[src/rtl/mux_seq.sv]
// Registered channel multiplexer with a valid/ready output stage.
// Channels are picked either by an explicit select or by a round-robin scan over a channel mask.
module mux_seq #(
    parameter int N  = 16,
    parameter int W  = 8,
    parameter int SW = 4
) (
    input  logic            clk,
    input  logic            rst,
    input  logic [N*W-1:0]  in,
    input  logic            en,
    input  logic            mode,
    input  logic [SW-1:0]   sel,
    input  logic [N-1:0]    ch_mask,
    output logic [W-1:0]    y,
    output logic [SW-1:0]   y_ch,
    output logic            y_err,
    output logic            y_valid,
    input  logic            y_ready
);

    typedef enum logic [0:0] {
        ST_IDLE = 1'b0,
        ST_HOLD = 1'b1
    } state_t;

    state_t          state_q, state_d;
    logic [W-1:0]    y_q, y_d;
    logic [SW-1:0]   y_ch_q, y_ch_d;
    logic            y_err_q, y_err_d;
    logic [SW-1:0]   ptr_q, ptr_d;

    logic            cap_opp_s;
    logic            man_in_range_s;
    logic [W-1:0]    man_data_s;
    logic            auto_found_s;
    logic [2*N-1:0]  mask_dbl_s;
    logic [N-1:0]    mask_rot_s;
    logic [SW-1:0]   auto_off_s;
    logic [SW:0]     auto_sum_s;
    logic [SW-1:0]   auto_ch_s;
    logic [W-1:0]    auto_data_s;
    logic [SW-1:0]   ptr_next_s;

    // An index that matches no channel yields all zeros, which is the out-of-range data value.
    function automatic logic [W-1:0] pick_ch(input logic [N*W-1:0] bus, input logic [SW-1:0] idx);
        logic [W-1:0] acc;
        acc = '0;
        for (int c = 0; c < N; c++) begin
            acc = acc | ((idx == SW'(c)) ? bus[c*W +: W] : {W{1'b0}});
        end
        return acc;
    endfunction

    // Select index compared against every legal channel number.
    function automatic logic idx_in_range(input logic [SW-1:0] idx);
        logic hit;
        hit = 1'b0;
        for (int c = 0; c < N; c++) begin
            hit = hit | (idx == SW'(c));
        end
        return hit;
    endfunction

    // Manual-select path.
    always_comb begin
        man_in_range_s = idx_in_range(sel);
        man_data_s     = pick_ch(in, sel);
    end

    // Round-robin search: rotate the mask so bit 0 is the channel at ptr, then take the lowest set bit.
    always_comb begin
        auto_found_s = |ch_mask;
        mask_dbl_s   = {ch_mask, ch_mask} >> ptr_q;
        mask_rot_s   = mask_dbl_s[N-1:0];
        auto_off_s   = '0;
        for (int i = N - 1; i >= 0; i--) begin
            auto_off_s = mask_rot_s[i] ? SW'(i) : auto_off_s;
        end
        auto_sum_s = {1'b0, ptr_q} + {1'b0, auto_off_s};
        if (auto_sum_s >= (SW+1)'(N)) begin
            auto_sum_s = auto_sum_s - (SW+1)'(N);
        end else begin
            auto_sum_s = auto_sum_s;
        end
        auto_ch_s   = auto_sum_s[SW-1:0];
        auto_data_s = pick_ch(in, auto_ch_s);
        if (auto_ch_s == SW'(N - 1)) begin
            ptr_next_s = '0;
        end else begin
            ptr_next_s = auto_ch_s + SW'(1);
        end
    end

    // Capture opportunity: always in IDLE, in HOLD only when the held sample is accepted.
    always_comb begin
        case (state_q)
            ST_IDLE: cap_opp_s = 1'b1;
            ST_HOLD: cap_opp_s = y_ready;
            default: cap_opp_s = 1'b1;
        endcase
    end

    // Next-state and output-register update.
    always_comb begin
        state_d = state_q;
        y_d     = y_q;
        y_ch_d  = y_ch_q;
        y_err_d = y_err_q;
        ptr_d   = ptr_q;
        if (cap_opp_s) begin
            if (en && (!mode || auto_found_s)) begin
                state_d = ST_HOLD;
                if (mode) begin
                    y_d     = auto_data_s;
                    y_ch_d  = auto_ch_s;
                    y_err_d = 1'b0;
                    ptr_d   = ptr_next_s;
                end else begin
                    y_d     = man_data_s;
                    y_ch_d  = sel;
                    y_err_d = !man_in_range_s;
                end
            end else begin
                state_d = ST_IDLE;
            end
        end else begin
            state_d = state_q;
        end
    end

    // State and output registers with synchronous reset.
    always_ff @(posedge clk) begin
        if (rst) begin
            state_q <= ST_IDLE;
            y_q     <= '0;
            y_ch_q  <= '0;
            y_err_q <= 1'b0;
            ptr_q   <= '0;
        end else begin
            state_q <= state_d;
            y_q     <= y_d;
            y_ch_q  <= y_ch_d;
            y_err_q <= y_err_d;
            ptr_q   <= ptr_d;
        end
    end

    assign y       = y_q;
    assign y_ch    = y_ch_q;
    assign y_err   = y_err_q;
    assign y_valid = (state_q == ST_HOLD);

endmodule

[config.mk]
export PLATFORM = asap7
export DESIGN_NAME = mux_seq
export DESIGN_NICKNAME = d
export VERILOG_FILES = /design/src/rtl/mux_seq.sv
export SDC_FILE = /design/constraint.sdc
export NUM_CORES = 1
export LEC_CHECK = 0
export CAP_MARGIN = 40
export CORE_UTILIZATION = 25
export CORNER = TC
export CTS_CLUSTER_DIAMETER = 25
export DETAILED_ROUTE_END_ITERATION = 8
export DONT_BUFFER_PORTS = 1
export MAX_ROUTING_LAYER = M5
export SLEW_MARGIN = 10
export SYNTH_ARGS = -nofsm -noshare
export SYNTH_HDL_FRONTEND = slang
export SYNTH_SLANG_ARGS = --single-unit
[constraint.sdc]
# times in ps, capacitances in fF
create_clock -name clk -period 730 [get_ports clk]
set_clock_uncertainty 15 [all_clocks]
set_input_delay 109.5 -clock clk [delete_from_list [all_inputs] [get_ports clk]]
set_output_delay 109.5 -clock clk [all_outputs]
set_load 3 [all_outputs]
## Word-level counts from Yosys, hierarchy flattened

Index checks and enable logic that the tools add are counted.

| word-level totals | value |
|---|---|
| flip-flop bits (word level) | 18 |
| latch bits | 0 |
| memory bits (writable) | 0 |
| ROM bits | 0 |
| bits of input ports | 153 |
| output and inout bits | 14 |
| logic and storage cells | 150 |
| memories | 0 |

| cells by class | value |
|---|---|
| add/subtract/negate cells | 3 |
| multiply operators | 0 |
| div/mod/pow operators | 0 |
| $lt $le $gt $ge | 1 |
| equality and inequality tests | 30 |
| shift-type cells | 1 |
| muxes and demuxes | 55 |
| bitwise logic cells | 46 |
| reduce and logical (&&, ||, !) cells | 9 |

Operators with widths:

| cell | count |
|---|---|
| two-way mux 8 bit | 33 |
| bitwise OR 8 bit | 30 |
| two-way mux 4 bit | 19 |
| == test 4 bit (second input constant) | 16 |
| == test 4 x 3 -> 1 bit (second input constant) | 8 |
| right shift 32 x 4 -> 16 bit | 1 |
| == test 4 x 2 -> 1 bit (second input constant) | 4 |
| OR reduction 16 bit | 1 |
| bitwise OR 1 bit | 15 |
| == test 4 x 1 -> 1 bit (second input constant) | 2 |
| zero test 4 bit | 2 |
| adder 4 x 4 -> 5 bit | 1 |
| >= comparator 5 bit (second input constant) | 1 |
| adder 4 x 1 -> 4 bit (second input constant) | 1 |
| subtractor 4 x 1 -> 4 bit (second input constant) | 1 |
| AND reduction 3 bit | 1 |
| zero test 1 bit | 2 |
| two-way mux 1 bit | 2 |
| case mux 1 bit (2 select lines) | 1 |
| AND reduction 2 bit | 1 |
| logical AND 1 bit | 1 |
| logical OR 1 bit | 1 |
| NOT 1 bit | 1 |

## Depth between registers and ports, before layout

Gate-level depths: netlist of the first run.

| depth | value |
|---|---|
| depth in word-level cells | 38 |
| mapped depth | 21 |
| depth with buffers taken out | 18 |

## Worst setup path after synthesis of the first run

Ideal clock, no wire load.

| timing | value |
|---|---|
| kind | in2reg |
| start point | input port ch_mask[4] |
| end point | register y_q[1] (netlist: y[1]) |
| library setup time | 6.3 ps |
| arrival | 707.2 ps |
| setup slack | 1.4 ps |
| cell stages on the path | 19 |
| buffers on the path | 1 |
| cell sequence | NAND2x1 > OA211x2 > OR3x1 > OA211x2 > OA22x2 > AO221x1 > AO221x1 > OAI21x1 > NAND2x1 > FAx1 > AND2x2 > OA211x2 > AO21x1 > BUFx2 > AND2x2 > OA211x2 > OR4x1 > OR5x1 > AO32x1 |

| between the ends | value |
|---|---|
| longest elaborated chain between the ends | 38 |
| elaborated cells between the ends (all ways) | 73 |

RTL lines:

| element | RTL line | source |
|---|---|---|
| from (decl) | 14 | `input logic [N-1:0] ch_mask,` |
| right shift 32 x 4 -> 16 bit | 74 | `mask_dbl_s = {ch_mask, ch_mask} >> ptr_q;` |
| two-way mux 4 bit (16 in a row) | 78 | `auto_off_s = mask_rot_s[i] ? SW'(i) : auto_off_s;` |
| adder 4 x 4 -> 5 bit | 80 | `auto_sum_s = {1'b0, ptr_q} + {1'b0, auto_off_s};` |
| subtractor 4 x 1 -> 4 bit or >= comparator 5 bit (tied branches) | 82, 81 |  |
| two-way mux 4 bit | 81 | `if (auto_sum_s >= (SW+1)'(N)) begin` |
| == test 4 x 1 -> 1 bit or zero test 4 bit (tied branches) | 50 | `acc = acc \| ((idx == SW'(c)) ? bus[c*W +: W] : {W{1'b0}});` |
| two-way mux 8 bit | 50 |  |
| bitwise OR 8 bit (15 in a row) | 50 |  |
| two-way mux 8 bit | 114 | `if (mode) begin` |
| to (signal assigned) | 142 | `y_q <= y_d;` |
| to (decl) | 28 | `logic [W-1:0] y_q, y_d;` |

Parallel ways exist; a longest one is shown, timed or not.
A chain may end at the register's enable or synchronous reset.

## Final worst setup path of the first run

| timing | value |
|---|---|
| start point | register ptr_q[1] |
| end point | register y_q[1] (netlist: y[1]) |

| between the ends | value |
|---|---|
| longest elaborated chain between the ends | 38 |
| elaborated cells between the ends (all ways) | 69 |

RTL lines:

| element | RTL line | source |
|---|---|---|
| from (decl) | 31 | `logic [SW-1:0] ptr_q, ptr_d;` |
| from (signal assigned) | 145 | `ptr_q <= ptr_d;` |
| right shift 32 x 4 -> 16 bit | 74 |  |
| two-way mux 4 bit (16 in a row) | 78 |  |
| adder 4 x 4 -> 5 bit (*) | 80 |  |
| subtractor 4 x 1 -> 4 bit or >= comparator 5 bit (tied branches) | 82, 81 |  |
| two-way mux 4 bit (*) | 81 |  |
| == test 4 x 1 -> 1 bit or zero test 4 bit (tied branches) | 50 |  |
| two-way mux 8 bit | 50 |  |
| bitwise OR 8 bit (14 in a row) | 50 |  |
| bitwise OR 8 bit (*) | 50 |  |
| two-way mux 8 bit (*) | 114 |  |

Mark *: on every way between the ends. The rest lies on a longest branch, timed or not.

==> results of run 1 <==
==> flip-flops by register name (all words and copies together) (netlist names) <==
register / count
y: 8
ptr_q: 4
y_ch: 4
y_valid: 1
==> final cells by class <==
cell class	count	area, um^2	share of cell area [%]
sequential	17	4.972	6.969
tap	120	3.499	4.905
multi-input combinational	517	57.17	80.13
tie	1	0.04374	0.06131
timing repair buffer	31	3.251	4.558
clock buffer	4	0.5103	0.7153
inverter	43	1.895	2.657
==> cell families (layout without fill, tap and decap cells) <==
| logic type | Yosys count | after routing | synth area share (%) |
|---|---|---|---|
| flip-flops | 17 | 17 | 7.257 |
| AND/OR/NAND/NOR | 235 | 235 | 32.66 |
| XOR/XNOR | 5 | 5 | 1.174 |
| adder cells (fa/ha/maj) | 1 | 1 | 0.2988 |
| AO/OA/AOI/OAI | 276 | 276 | 49.54 |
| other | 1 | 1 | 0.06403 |
| buffers and inverters | 96 | 78 | 9.007 |
==> power breakdown <==
part | leakage [uW] | switching [uW] | internal (uW)
Combinational | 0.0565 | 132 | 119
Clock | 0.000665 | 11.3 | 13.2
Sequential | 0.00387 | 2.55 | 34.4
==> critical path, stage by stage (launching register included) <==
cell	delay, ps
DFFHQNx2	79
BUFx12f	33
NAND2x1	20
OA211x2	37
NOR3x1	28
OR4x1	49
AND2x2	26
OA211x2	33
OA21x2	24
OR2x2	25
FAx1	61
AND2x2	30
OA211x2	34
AO21x2	36
AO221x1	33
OA211x2	35
OR4x1	37
OR5x1	44
AO32x1	31
==> what timing repair did <==
item / CTS / global route
setup endpoints to repair: 1 / 5
resized for setup: 1 / 4
pin swaps: 0 / 1
setup buffers: 0 / 2
gates cloned: 0 / 1
==> per-stage QoR <==
| stage | TNS, ps | total power (uW) | utilization (%) |
|---|---|---|---|
| after floorplan | 0 | 247.1 | - |
| after global placement | 0 | 279.6 | 26.34 |
| final | 0 | 312.4 | 26.74 |
| after global routing | -6.104 | 321.5 | 26.74 |
| after detailed placement | 0 | 280.2 | 26.34 |
| after CTS | 0 | 304.5 | 26.54 |
==> how the worst max path moves through the flow <==
stage               start    to  slack [ps]  cells past startpoint
2_1_floorplan  ch_mask[4]  y[1]           1                     19
6_report         ptr_q[1]  y[1]          11                     18
3_5_place_dp     ptr_q[3]  y[1]           4                     18
4_1_cts          ptr_q[1]  y[1]           8                     18
5_1_grt          ptr_q[1]  y[1]          -5                     20
3_3_place_gp     ptr_q[3]  y[1]          15                     18
==> per-layer routing <==
layer	part of all wire [%]	track usage, %	wire (um)
M3	44	16.55	1168
M4	18	4.478	494
M7	0	-	0
M6	0	-	0
M2	33	19.93	897
M5	4.6	2.336	123
==> cells in the mapped netlist <==
cell and n:
AO32x1 72, AND3x1 59, AND2x2 52, BUFx2 47, INVx1 43, OA211x2 40
AO21x1 36, OR4x1 33, OA21x2 32, NAND2x1 29, AO221x1 24, AOI21x1 20
OR3x1 18, DFFHQNx1 17, AOI211x1 15, NOR3x1 12, OR5x1 11, OR2x2 10
AO22x1 9, NOR2x1 7, OAI21x1 7, AO222x2 5, XNOR2x2 5, OA31x2 4
AND4x1 3, AO31x2 3, AO33x2 3, AOI22x1 3, BUFx3 2, BUFx6f 2
AND5x1 1, AO211x2 1, AOI221x1 1, BUFx12f 1, BUFx4f 1, FAx1 1
OA22x2 1, TIELOx1 1
==> placed cells by master (no fill, tap or decap), types with 3 or more instances in the layout <==
master	Yosys	layout
BUFx6f	2	3
AO222x2	5	5
OA21x2	32	32
OR2x2	10	10
AND2x2	52	52
AOI22x1	3	3
AO32x1	72	72
AO33x2	3	3
NAND2x1	29	29
AND4x1	3	3
OR3x1	18	18
AO22x1	9	9
BUFx4	0	4
OA211x2	40	40
BUFx3	2	25
INVx1	43	42
AO31x2	3	3
NOR3x1	12	12
AOI211x1	15	15
OR5x1	11	11
AO221x1	24	24
DFFHQNx1	17	16
NOR2x1	7	7
AOI21x1	20	20
XNOR2x2	5	5
OA31x2	4	4
OR4x1	33	33
AND3x1	59	59
OAI21x1	7	7
AO21x1	36	35
==> summary.txt, run 1 <==
Flow run
  • Max-cap violation count: 0

Route
  • Vias per cell: 9.989
  • WL/cell: 3.662 um
  • DRT iter0 DRCs: 274
  • DRC Markers: 0
  • First-pass DRT Iterations: 4
  • Routed WL: 2684 um
  • Via count: 7322
  • Routed Antenna Nets: 0

STA
  • Period minus WS final: 719.5 ps
  • Fin. Hold Viols: 0
  • RSZ-0062 raised after global routing: yes
  • Maximum clock rate: 1390 MHz
  • Slew @ Worst Pin: 162.2 ps
  • Final setup margin: 10.54 ps
  • Tcrit/Tclk final: 98.56%
  • Slew Limit Fails: 0
  • WHS: 33.23 ps
  • Final Setup Violations: 0
  • Relative slew slack: 49.32%

Synth
  • Synth Cell Area: 68.31 um^2
  • Net count after synthesis: 785
  • Synth Register Bits: 17
  • Dominant cells by area after synthesis: AO32x1 12%, AND3x1 7.6%, DFFHQNx1 7.3%
  • Cells after Synth: 631
  • Register area share after synthesis: 7.257%
  • Synth top area share: 12.29%
  • YS warnings: 1
  • Yosys top cell by area: AO32x1
  • Mean Syn Cell Area: 0.1083 um^2
  • Synth cell types: 38

Worst setup path
  • Critical path class: reg2reg
  • CP Data Required Time: 767 ps
  • Crit path capture type: flip-flop
  • Reg-to-reg slack, setup: 11 ps
  • Critical Path Start Type: flip-flop
  • Crit Path Max Fanout: 31
  • R2R cell count: 18
  • Reg2reg start: ptr_q[1]
  • FF-to-FF End: y[1]
  • Critical path data arrival time: 757 ps

Placement
  • Final Wtd Congestion: 0.6997
  • I/O Buffers: 0
  • Dpl cells: 726
  • Setup WS pre-CTS: 3.571 ps
  • Post-detail-place hpwl: 2112 um
  • Placed Area: 70.29 um^2

Die
  • Die ar.: 343.3 um^2
  • Rows: 60
  • Initial Util: 25.60%
  • Width of the die: 18.53 um
  • Die Y: 18.53 um
  • CORE AREA: 266.8 um^2
  • Boundary pin count: 167

CTS
  • Clk Latency, worst-skew pair: 54 ps
  • Total CTS buffers: 3
  • Clk sinks: 17
  • CTS tree: built
  • Max Buffers Root-to-Sink: 2
  • CTS clk-pin slew, worst paths: 23 ps
  • H-tree levels: 1
  • CTS Root Cell: BUFx4
  • Post-CTS Hold Buffers: 0

Hold path
  • Worst hold endpoint: y_ch[0]
  • HP Class: in2reg
  • Hold path cells: 1
  • Hold path start: rst

Cells and area
  • Non-filler instance count after layout: 733
  • Area Growth Syn to Fin: 4.440%
  • Fillers: 1242
  • Finished Cell Area: 71.34 um^2
  • Final #Nets: 768
  • Share of cells above drive strength 1: 31.65%
  • Antenna cells: 0

Global routing
  • Tot GR Track Use: 11.49%
  • Largest net degree at the start of global routing: 32
  • First-pass GRT wire length: 3777 um
  • Vias in the first global route: 6248
  • Gr ovfl total: 0

Power and ir drop
  • PD cells: 4379 mW/mm^2
  • Leakage: 0.06105 uW
  • Worst vdd ir: 2184 uV

Status
  • Status: completed
Note: power is estimated with default switching activity, not from simulation.
==> run 2, diff against run 1 <==
--- a/config.mk
+++ b/config.mk
@@ -6,12 +6,13 @@
 export NUM_CORES = 1
 export LEC_CHECK = 0
 export CAP_MARGIN = 40
-export CORE_UTILIZATION = 25
+export CORE_UTILIZATION = 57
 export CORNER = TC
 export CTS_CLUSTER_DIAMETER = 25
 export DETAILED_ROUTE_END_ITERATION = 8
 export DONT_BUFFER_PORTS = 1
 export MAX_ROUTING_LAYER = M5
+export PLACE_DENSITY = 0.78
 export SLEW_MARGIN = 10
 export SYNTH_ARGS = -nofsm -noshare
 export SYNTH_HDL_FRONTEND = slang
==> run 2 against run 1 <==
Compared with the run above:
- utilization is 34 points higher
- cell area hardly changed
- global-route usage is 10 points higher
- cell count is 4.4% lower
- combinational power hardly changed
- critical endpoint is now y[4]
- sequential power is 1% higher
- non-clock buffer count is 8 higher
- fmax is 0.27% lower
- largest power group unchanged
- via count is 3.6% higher
==> summary.txt, run 2 (same netlist as run 1, synthesis figures left out) <==
Worst setup path
  • Critical path class: reg2reg
  • Crit Path Max Fanout: 8 (-74%)
  • Crit path capture type: flip-flop
  • Critical path data arrival time: 759 ps (+2 ps)
  • Critical Path Start Type: flip-flop
  • CP Data Required Time: 767 ps (about the same)

Flow run
  • Max-cap violation count: 0 (unchanged)

Die
  • Die Y: 12.95 um (-30%)
  • Die ar.: 167.6 um^2 (-51%)
  • CORE AREA: 117.8 um^2 (-56%)
  • Initial Util: 57.98% (+32 points)
  • Boundary pin count: 167 (unchanged)
  • Rows: 40 (-33%)
  • Width of the die: 12.95 um (-30%)

Cells and area
  • Area Growth Syn to Fin: 4.397% (about the same)
  • Antenna cells: 0 (unchanged)
  • Share of cells above drive strength 1: 32.85% (+1.2 points)
  • Fillers: 630 (-49%)
  • Multi-input logic area: 57.23 um^2 (+0.10%)
  • Commonest cells after routing, fill and taps aside: 72 x AO32x1, 59 x AND3x1, 52 x AND2x2, 42 x INVx1, 40 x OA211x2
  • Most common cell after layout, fill and taps aside: AO32x1
  • Final #Nets: 776 (+1.0%)
  • Reg area: 4.986 um^2 (+0.29%)
  • Max FFs per register: 8 (unchanged)

CTS
  • Clk sinks: 17 (unchanged)
  • H-tree levels: 1 (unchanged)
  • Post-CTS Hold Buffers: 0 (unchanged)
  • Total CTS buffers: 3 (unchanged)
  • CTS clk-pin slew, worst paths: 25 ps (+2 ps)
  • Clk Latency, worst-skew pair: 54 ps (about the same)
  • CTS tree: built
  • Max Buffers Root-to-Sink: 2 (unchanged)
  • CTS Root Cell: BUFx4

Placement
  • Post-detail-place hpwl: 1874 um (-11%)
  • Final Wtd Congestion: 0.7700 (+10%)
  • I/O Buffers: 0 (unchanged)

Power and ir drop
  • PD cells: 4551 mW/mm^2 (+3.9%)
  • Leakage: 0.06284 uW (+2.9%)
  • Worst vdd ir: 1828 uV (-16%)
  • Final Power: 324.5 uW (+3.9%)

Global routing
  • Largest net degree at the start of global routing: 32 (unchanged)
  • Vias in the first global route: 6646 (+6.4%)
  • Tot GR Track Use: 21.55% (+10 points)
  • First-pass GRT wire length: 3552 um (-6.0%)
  • Gr ovfl total: 0 (unchanged)

Status
  • Status: completed

STA
  • WHS: 28.97 ps (-4.258 ps)
  • Setup TNS: 0 ps (unchanged)
  • Slew Limit Fails: 0 (unchanged)
  • Fin. Hold Viols: 0 (unchanged)
  • Tcrit/Tclk final: 98.82% (+0.26 points)
  • Period minus WS final: 721.4 ps (+1.934 ps)
  • Final Setup Violations: 0 (unchanged)
  • Maximum clock rate: 1386 MHz (-0.27%)
  • Relative slew slack: 53.10% (+3.8 points)
  • Slew @ Worst Pin: 150.1 ps (-12.09 ps)

Route
  • Via count: 7588 (+3.6%)
  • First-pass DRT Iterations: 6 (+2)
  • DRC Markers: 0 (unchanged)
  • DRT iter0 DRCs: 360 (+31%)
  • Vias per cell: 10.82 (+8.4%)
  • Routed WL: 2486 um (-7.4%)
  • WL/cell: 3.546 um (-3.1%)
  • Routed Antenna Nets: 0 (unchanged)

Hold path
  • HP Class: in2reg
[run 2: cell count changes in the layout (fill, tap and decap cells not counted), sizes merged]
cell,delta
BUF,+8
[run 2: path summary, 6_finish.rpt]
kind	start	endpoint	slack, ps	depth (start not counted)
max	ptr_q[1]	y[4]	9	19
min	rst	y_ch[1]	29	1
max reg2reg	ptr_q[1]	y[4]	9	19
min reg2reg	y_ch[1]	y_ch[1]	42	1
[run 2: metal layers]
metal | GRT usage [%] | share of wire (%) | vias to the layer above | routed length [um]
M7 | - | 0 | - | 0
M4 | 10.46 | 25 | 302 | 623
M2 | 32.83 | 23 | 3571 | 576
M1 | - | - | 2539 | -
M5 | 8.206 | 11 | 0 | 280
M3 | 30.42 | 40 | 1176 | 1005
M6 | - | 0 | 0 | 0
[run 2: repair_timing]
item,in CTS,in global routing
setup endpoints to repair,0,2
setup buffers,0,6
gates resized for setup,0,13
[run 2: critical path: stages (launching register included)]
cell	delay (ps)
DFFHQNx2	82
BUFx6f	31
NAND2x1	11
OA211x2	37
OR3x1	34
OA211x2	39
OA22x2	25
AO221x1	28
AO221x1	37
OAI21x1	20
NAND2x1	16
FAx1	63
AND2x2	32
OA211x2	34
AO21x2	36
AO33x2	46
AO221x1	31
OA21x2	23
OR5x1	43
OA211x2	33
[run 2: cell type report]
class / instances / share of cell area (%)
inverters: 43 / 2.658
well taps: 80 / 3.271
multi-input cells: 517 / 80.25
clock buffers: 4 / 1.043
flip-flops and latches: 17 / 6.992
tie cells: 1 / 0.06134
repair buffers: 39 / 5.725
[run 2: report_power, final]
part / switching [uW] / internal, uW
sequential: 3.04 / 34.5
clock: 11.9 / 21.1
combinational: 133 / 121
[run 2: per-stage QoR]
step                      cell area (um^2)  instances  setup slack, ps  util [%]
final                                71.31        701            8.606     60.53
after global placement               69.30        688            19.69     58.82
after floorplan                      68.31        631            1.423         -
after global routing                 71.31        701           -3.813     60.53
after detailed placement             69.30        688            8.878     58.82
after CTS                            70.04        692            6.446     59.46
==> run 3, diff against run 2 <==
--- a/config.mk
+++ b/config.mk
@@ -11,7 +11,6 @@
 export CTS_CLUSTER_DIAMETER = 25
 export DETAILED_ROUTE_END_ITERATION = 8
 export DONT_BUFFER_PORTS = 1
-export MAX_ROUTING_LAYER = M5
 export PLACE_DENSITY = 0.78
 export SLEW_MARGIN = 10
 export SYNTH_ARGS = -nofsm -noshare
==> run 3 against run 2 <==
Compared with the run above:
- global-route usage decreased by 5.2 points
- sequential cell count stayed put
- highest routed layer is now M6
- worst hold slack improved by 0.77 ps
- combinational power about the same
- count of clock-buffer cells in the layout stayed put
- first-iteration DRC count decreased by 14%
- register-to-register slack worse by 2 ps
- sequential power hardly changed
- die area unchanged
- non-clock buffer count stayed put
- largest power group unchanged
- utilization increased by 0.099 points
==> summary.txt, run 3 (same netlist as run 1, synthesis figures left out) <==
Worst setup path
  • CP Data Required Time: 766 ps (about the same)
  • R2R cell count: 19 (unchanged)
  • Critical Path Start Type: flip-flop
  • Crit path capture type: flip-flop
  • Critical path class: reg2reg
  • Crit Path Max Fanout: 8 (unchanged)
  • Critical path data arrival time: 760 ps (about the same)

Power and ir drop
  • Worst vdd ir: 1750 uV (-4.3%)
  • PD cells: 4510 mW/mm^2 (-0.89%)
  • Final Power: 322.1 uW (-0.73%)
  • Leakage: 0.06307 uW (+0.36%)

Placement
  • Post-detail-place hpwl: 1882 um (+0.41%)
  • I/O Buffers: 0 (unchanged)
  • Final Wtd Congestion: 0.6730 (-13%)
  • Dpl cells: 688 (unchanged)

Route
  • DRC Markers: 0 (unchanged)
  • Via count: 7667 (+1.0%)
  • Routed Antenna Nets: 0 (unchanged)
  • Routed WL: 2474 um (-0.48%)
  • WL/cell: 3.529 um (-0.48%)
  • First-pass DRT Iterations: 4 (-2)
  • DRT iter0 DRCs: 309 (-14%)
  • Vias per cell: 10.94 (+1.0%)

CTS
  • Clk sinks: 17 (unchanged)
  • CTS tree: built
  • CTS clk-pin slew, worst paths: 25 ps (about the same)
  • Total CTS buffers: 3 (unchanged)
  • Max Buffers Root-to-Sink: 2 (unchanged)
  • H-tree levels: 1 (unchanged)
  • Clk Latency, worst-skew pair: 53 ps (about the same)
  • CTS Root Cell: BUFx4
  • Post-CTS Hold Buffers: 0 (unchanged)

Global routing
  • Gr ovfl total: 0 (unchanged)
  • Largest net degree at the start of global routing: 32 (unchanged)
  • Vias in the first global route: 6637 (-0.14%)
  • First-pass GRT wire length: 3493 um (-1.7%)
  • Tot GR Track Use: 16.39% (-5.2 points)

Cells and area
  • Antenna cells: 0 (unchanged)
  • Max FFs per register: 8 (unchanged)
  • Area Growth Syn to Fin: 4.568%
  • Final #Nets: 776 (unchanged)
  • Most common cell after layout, fill and taps aside: AO32x1
  • Share of cells above drive strength 1: 32.85% (unchanged)
  • Non-filler instance count after layout: 701 (unchanged)
  • Commonest cells after routing, fill and taps aside: 72 x AO32x1, 59 x AND3x1, 50 x AND2x2, 42 x INVx1, 40 x OA211x2

STA
  • Slew @ Worst Pin: 150.7 ps (+0.5989 ps)
  • Relative slew slack: 52.91% (-0.19 points)
  • Slew Limit Fails: 0 (unchanged)
  • RSZ-0062 raised after global routing: yes
  • Tcrit/Tclk final: 99.09% (+0.27 points)
  • Maximum clock rate: 1382 MHz (-0.27%)
  • Final Setup Violations: 0 (unchanged)
  • Fin. Hold Viols: 0 (unchanged)
  • WHS: 29.74 ps (+0.7747 ps)
  • Period minus WS final: 723.3 ps (+1.937 ps)

Die
  • Rows: 40 (unchanged)
  • Width of the die: 12.95 um (unchanged)
  • Initial Util: 57.98% (unchanged)
  • Die ar.: 167.6 um^2 (unchanged)
  • CORE AREA: 117.8 um^2 (unchanged)
  • Boundary pin count: 167 (unchanged)
  • Die Y: 12.95 um (unchanged)

Hold path
  • Hold path cells: 1 (unchanged)
  • HP Class: in2reg

Flow run
  • Max-cap violation count: 0 (unchanged)

Status
  • Status: completed
==> run 3: final timing paths <==
path / slack (ps) / start / to
max: 7 / ptr_q[1] / y[1]
min: 30 / rst / y_ch[1]
max reg2reg: 7 / ptr_q[1] / y[1]
min reg2reg: 42 / y_ch[1] / y_ch[1]
==> run 3: power by group <==
group,switching (uW),internal (uW),total [uW]
clock,11.4,21.1,32.4
sequential,2.97,34.4,37.4
combinational,132,121,252
total,146,176,322
==> run 3: critical path, cell delays in order, from the launching register on <==
cell	delay, ps
DFFHQNx2	85
BUFx6f	34
NAND2x2	11
OA21x2	30
AOI211x1	22
OR5x1	51
OA31x2	29
AO221x1	29
AO221x1	39
OAI21x1	21
NAND2x1	17
FAx1	62
AND2x2	31
OA211x2	35
AO21x2	36
AO221x1	32
OA211x2	35
OR4x1	35
OR5x1	37
AO32x1	31
==> run 3: routing by layer <==
| layer | up-vias | wire length (um) | GRT usage, % |
|---|---|---|---|
| M7 | - | 0 | 0 |
| M2 | 3597 | 572 | 33.03 |
| M1 | 2539 | - | - |
| M6 | 0 | 11 | 0 |
| M3 | 1181 | 999 | 29.84 |
| M4 | 330 | 614 | 10.12 |
| M5 | 20 | 275 | 8.181 |
==> run 3: stage by stage <==
step	setup WS, ps	area [um^2]	utilization [%]	setup TNS, ps
6_report	6.668	71.43	60.63	0
5_1_grt	-6.244	71.43	60.63	-8.422
4_1_cts	5.822	70.04	59.46	0
3_5_place_dp	10.30	69.30	58.82	0
3_3_place_gp	19.68	69.30	58.82	0
2_1_floorplan	1.423	68.31	-	0
==> run 3: final cells by class <==
type / count / area [um^2]
clock buffer: 4 / 0.7436
timing repair buffer: 39 / 4.039
tie: 1 / 0.04374
multi-input combinational: 517 / 57.40
inverter: 43 / 1.895
tap: 80 / 2.333
sequential: 17 / 4.972
fill: 647 / 46.38
==> run 3: timing repair <==
action / in CTS / in global routing
setup endpoints to repair: 0 / 5
setup buffers: 0 / 6
gates resized for setup: 0 / 15
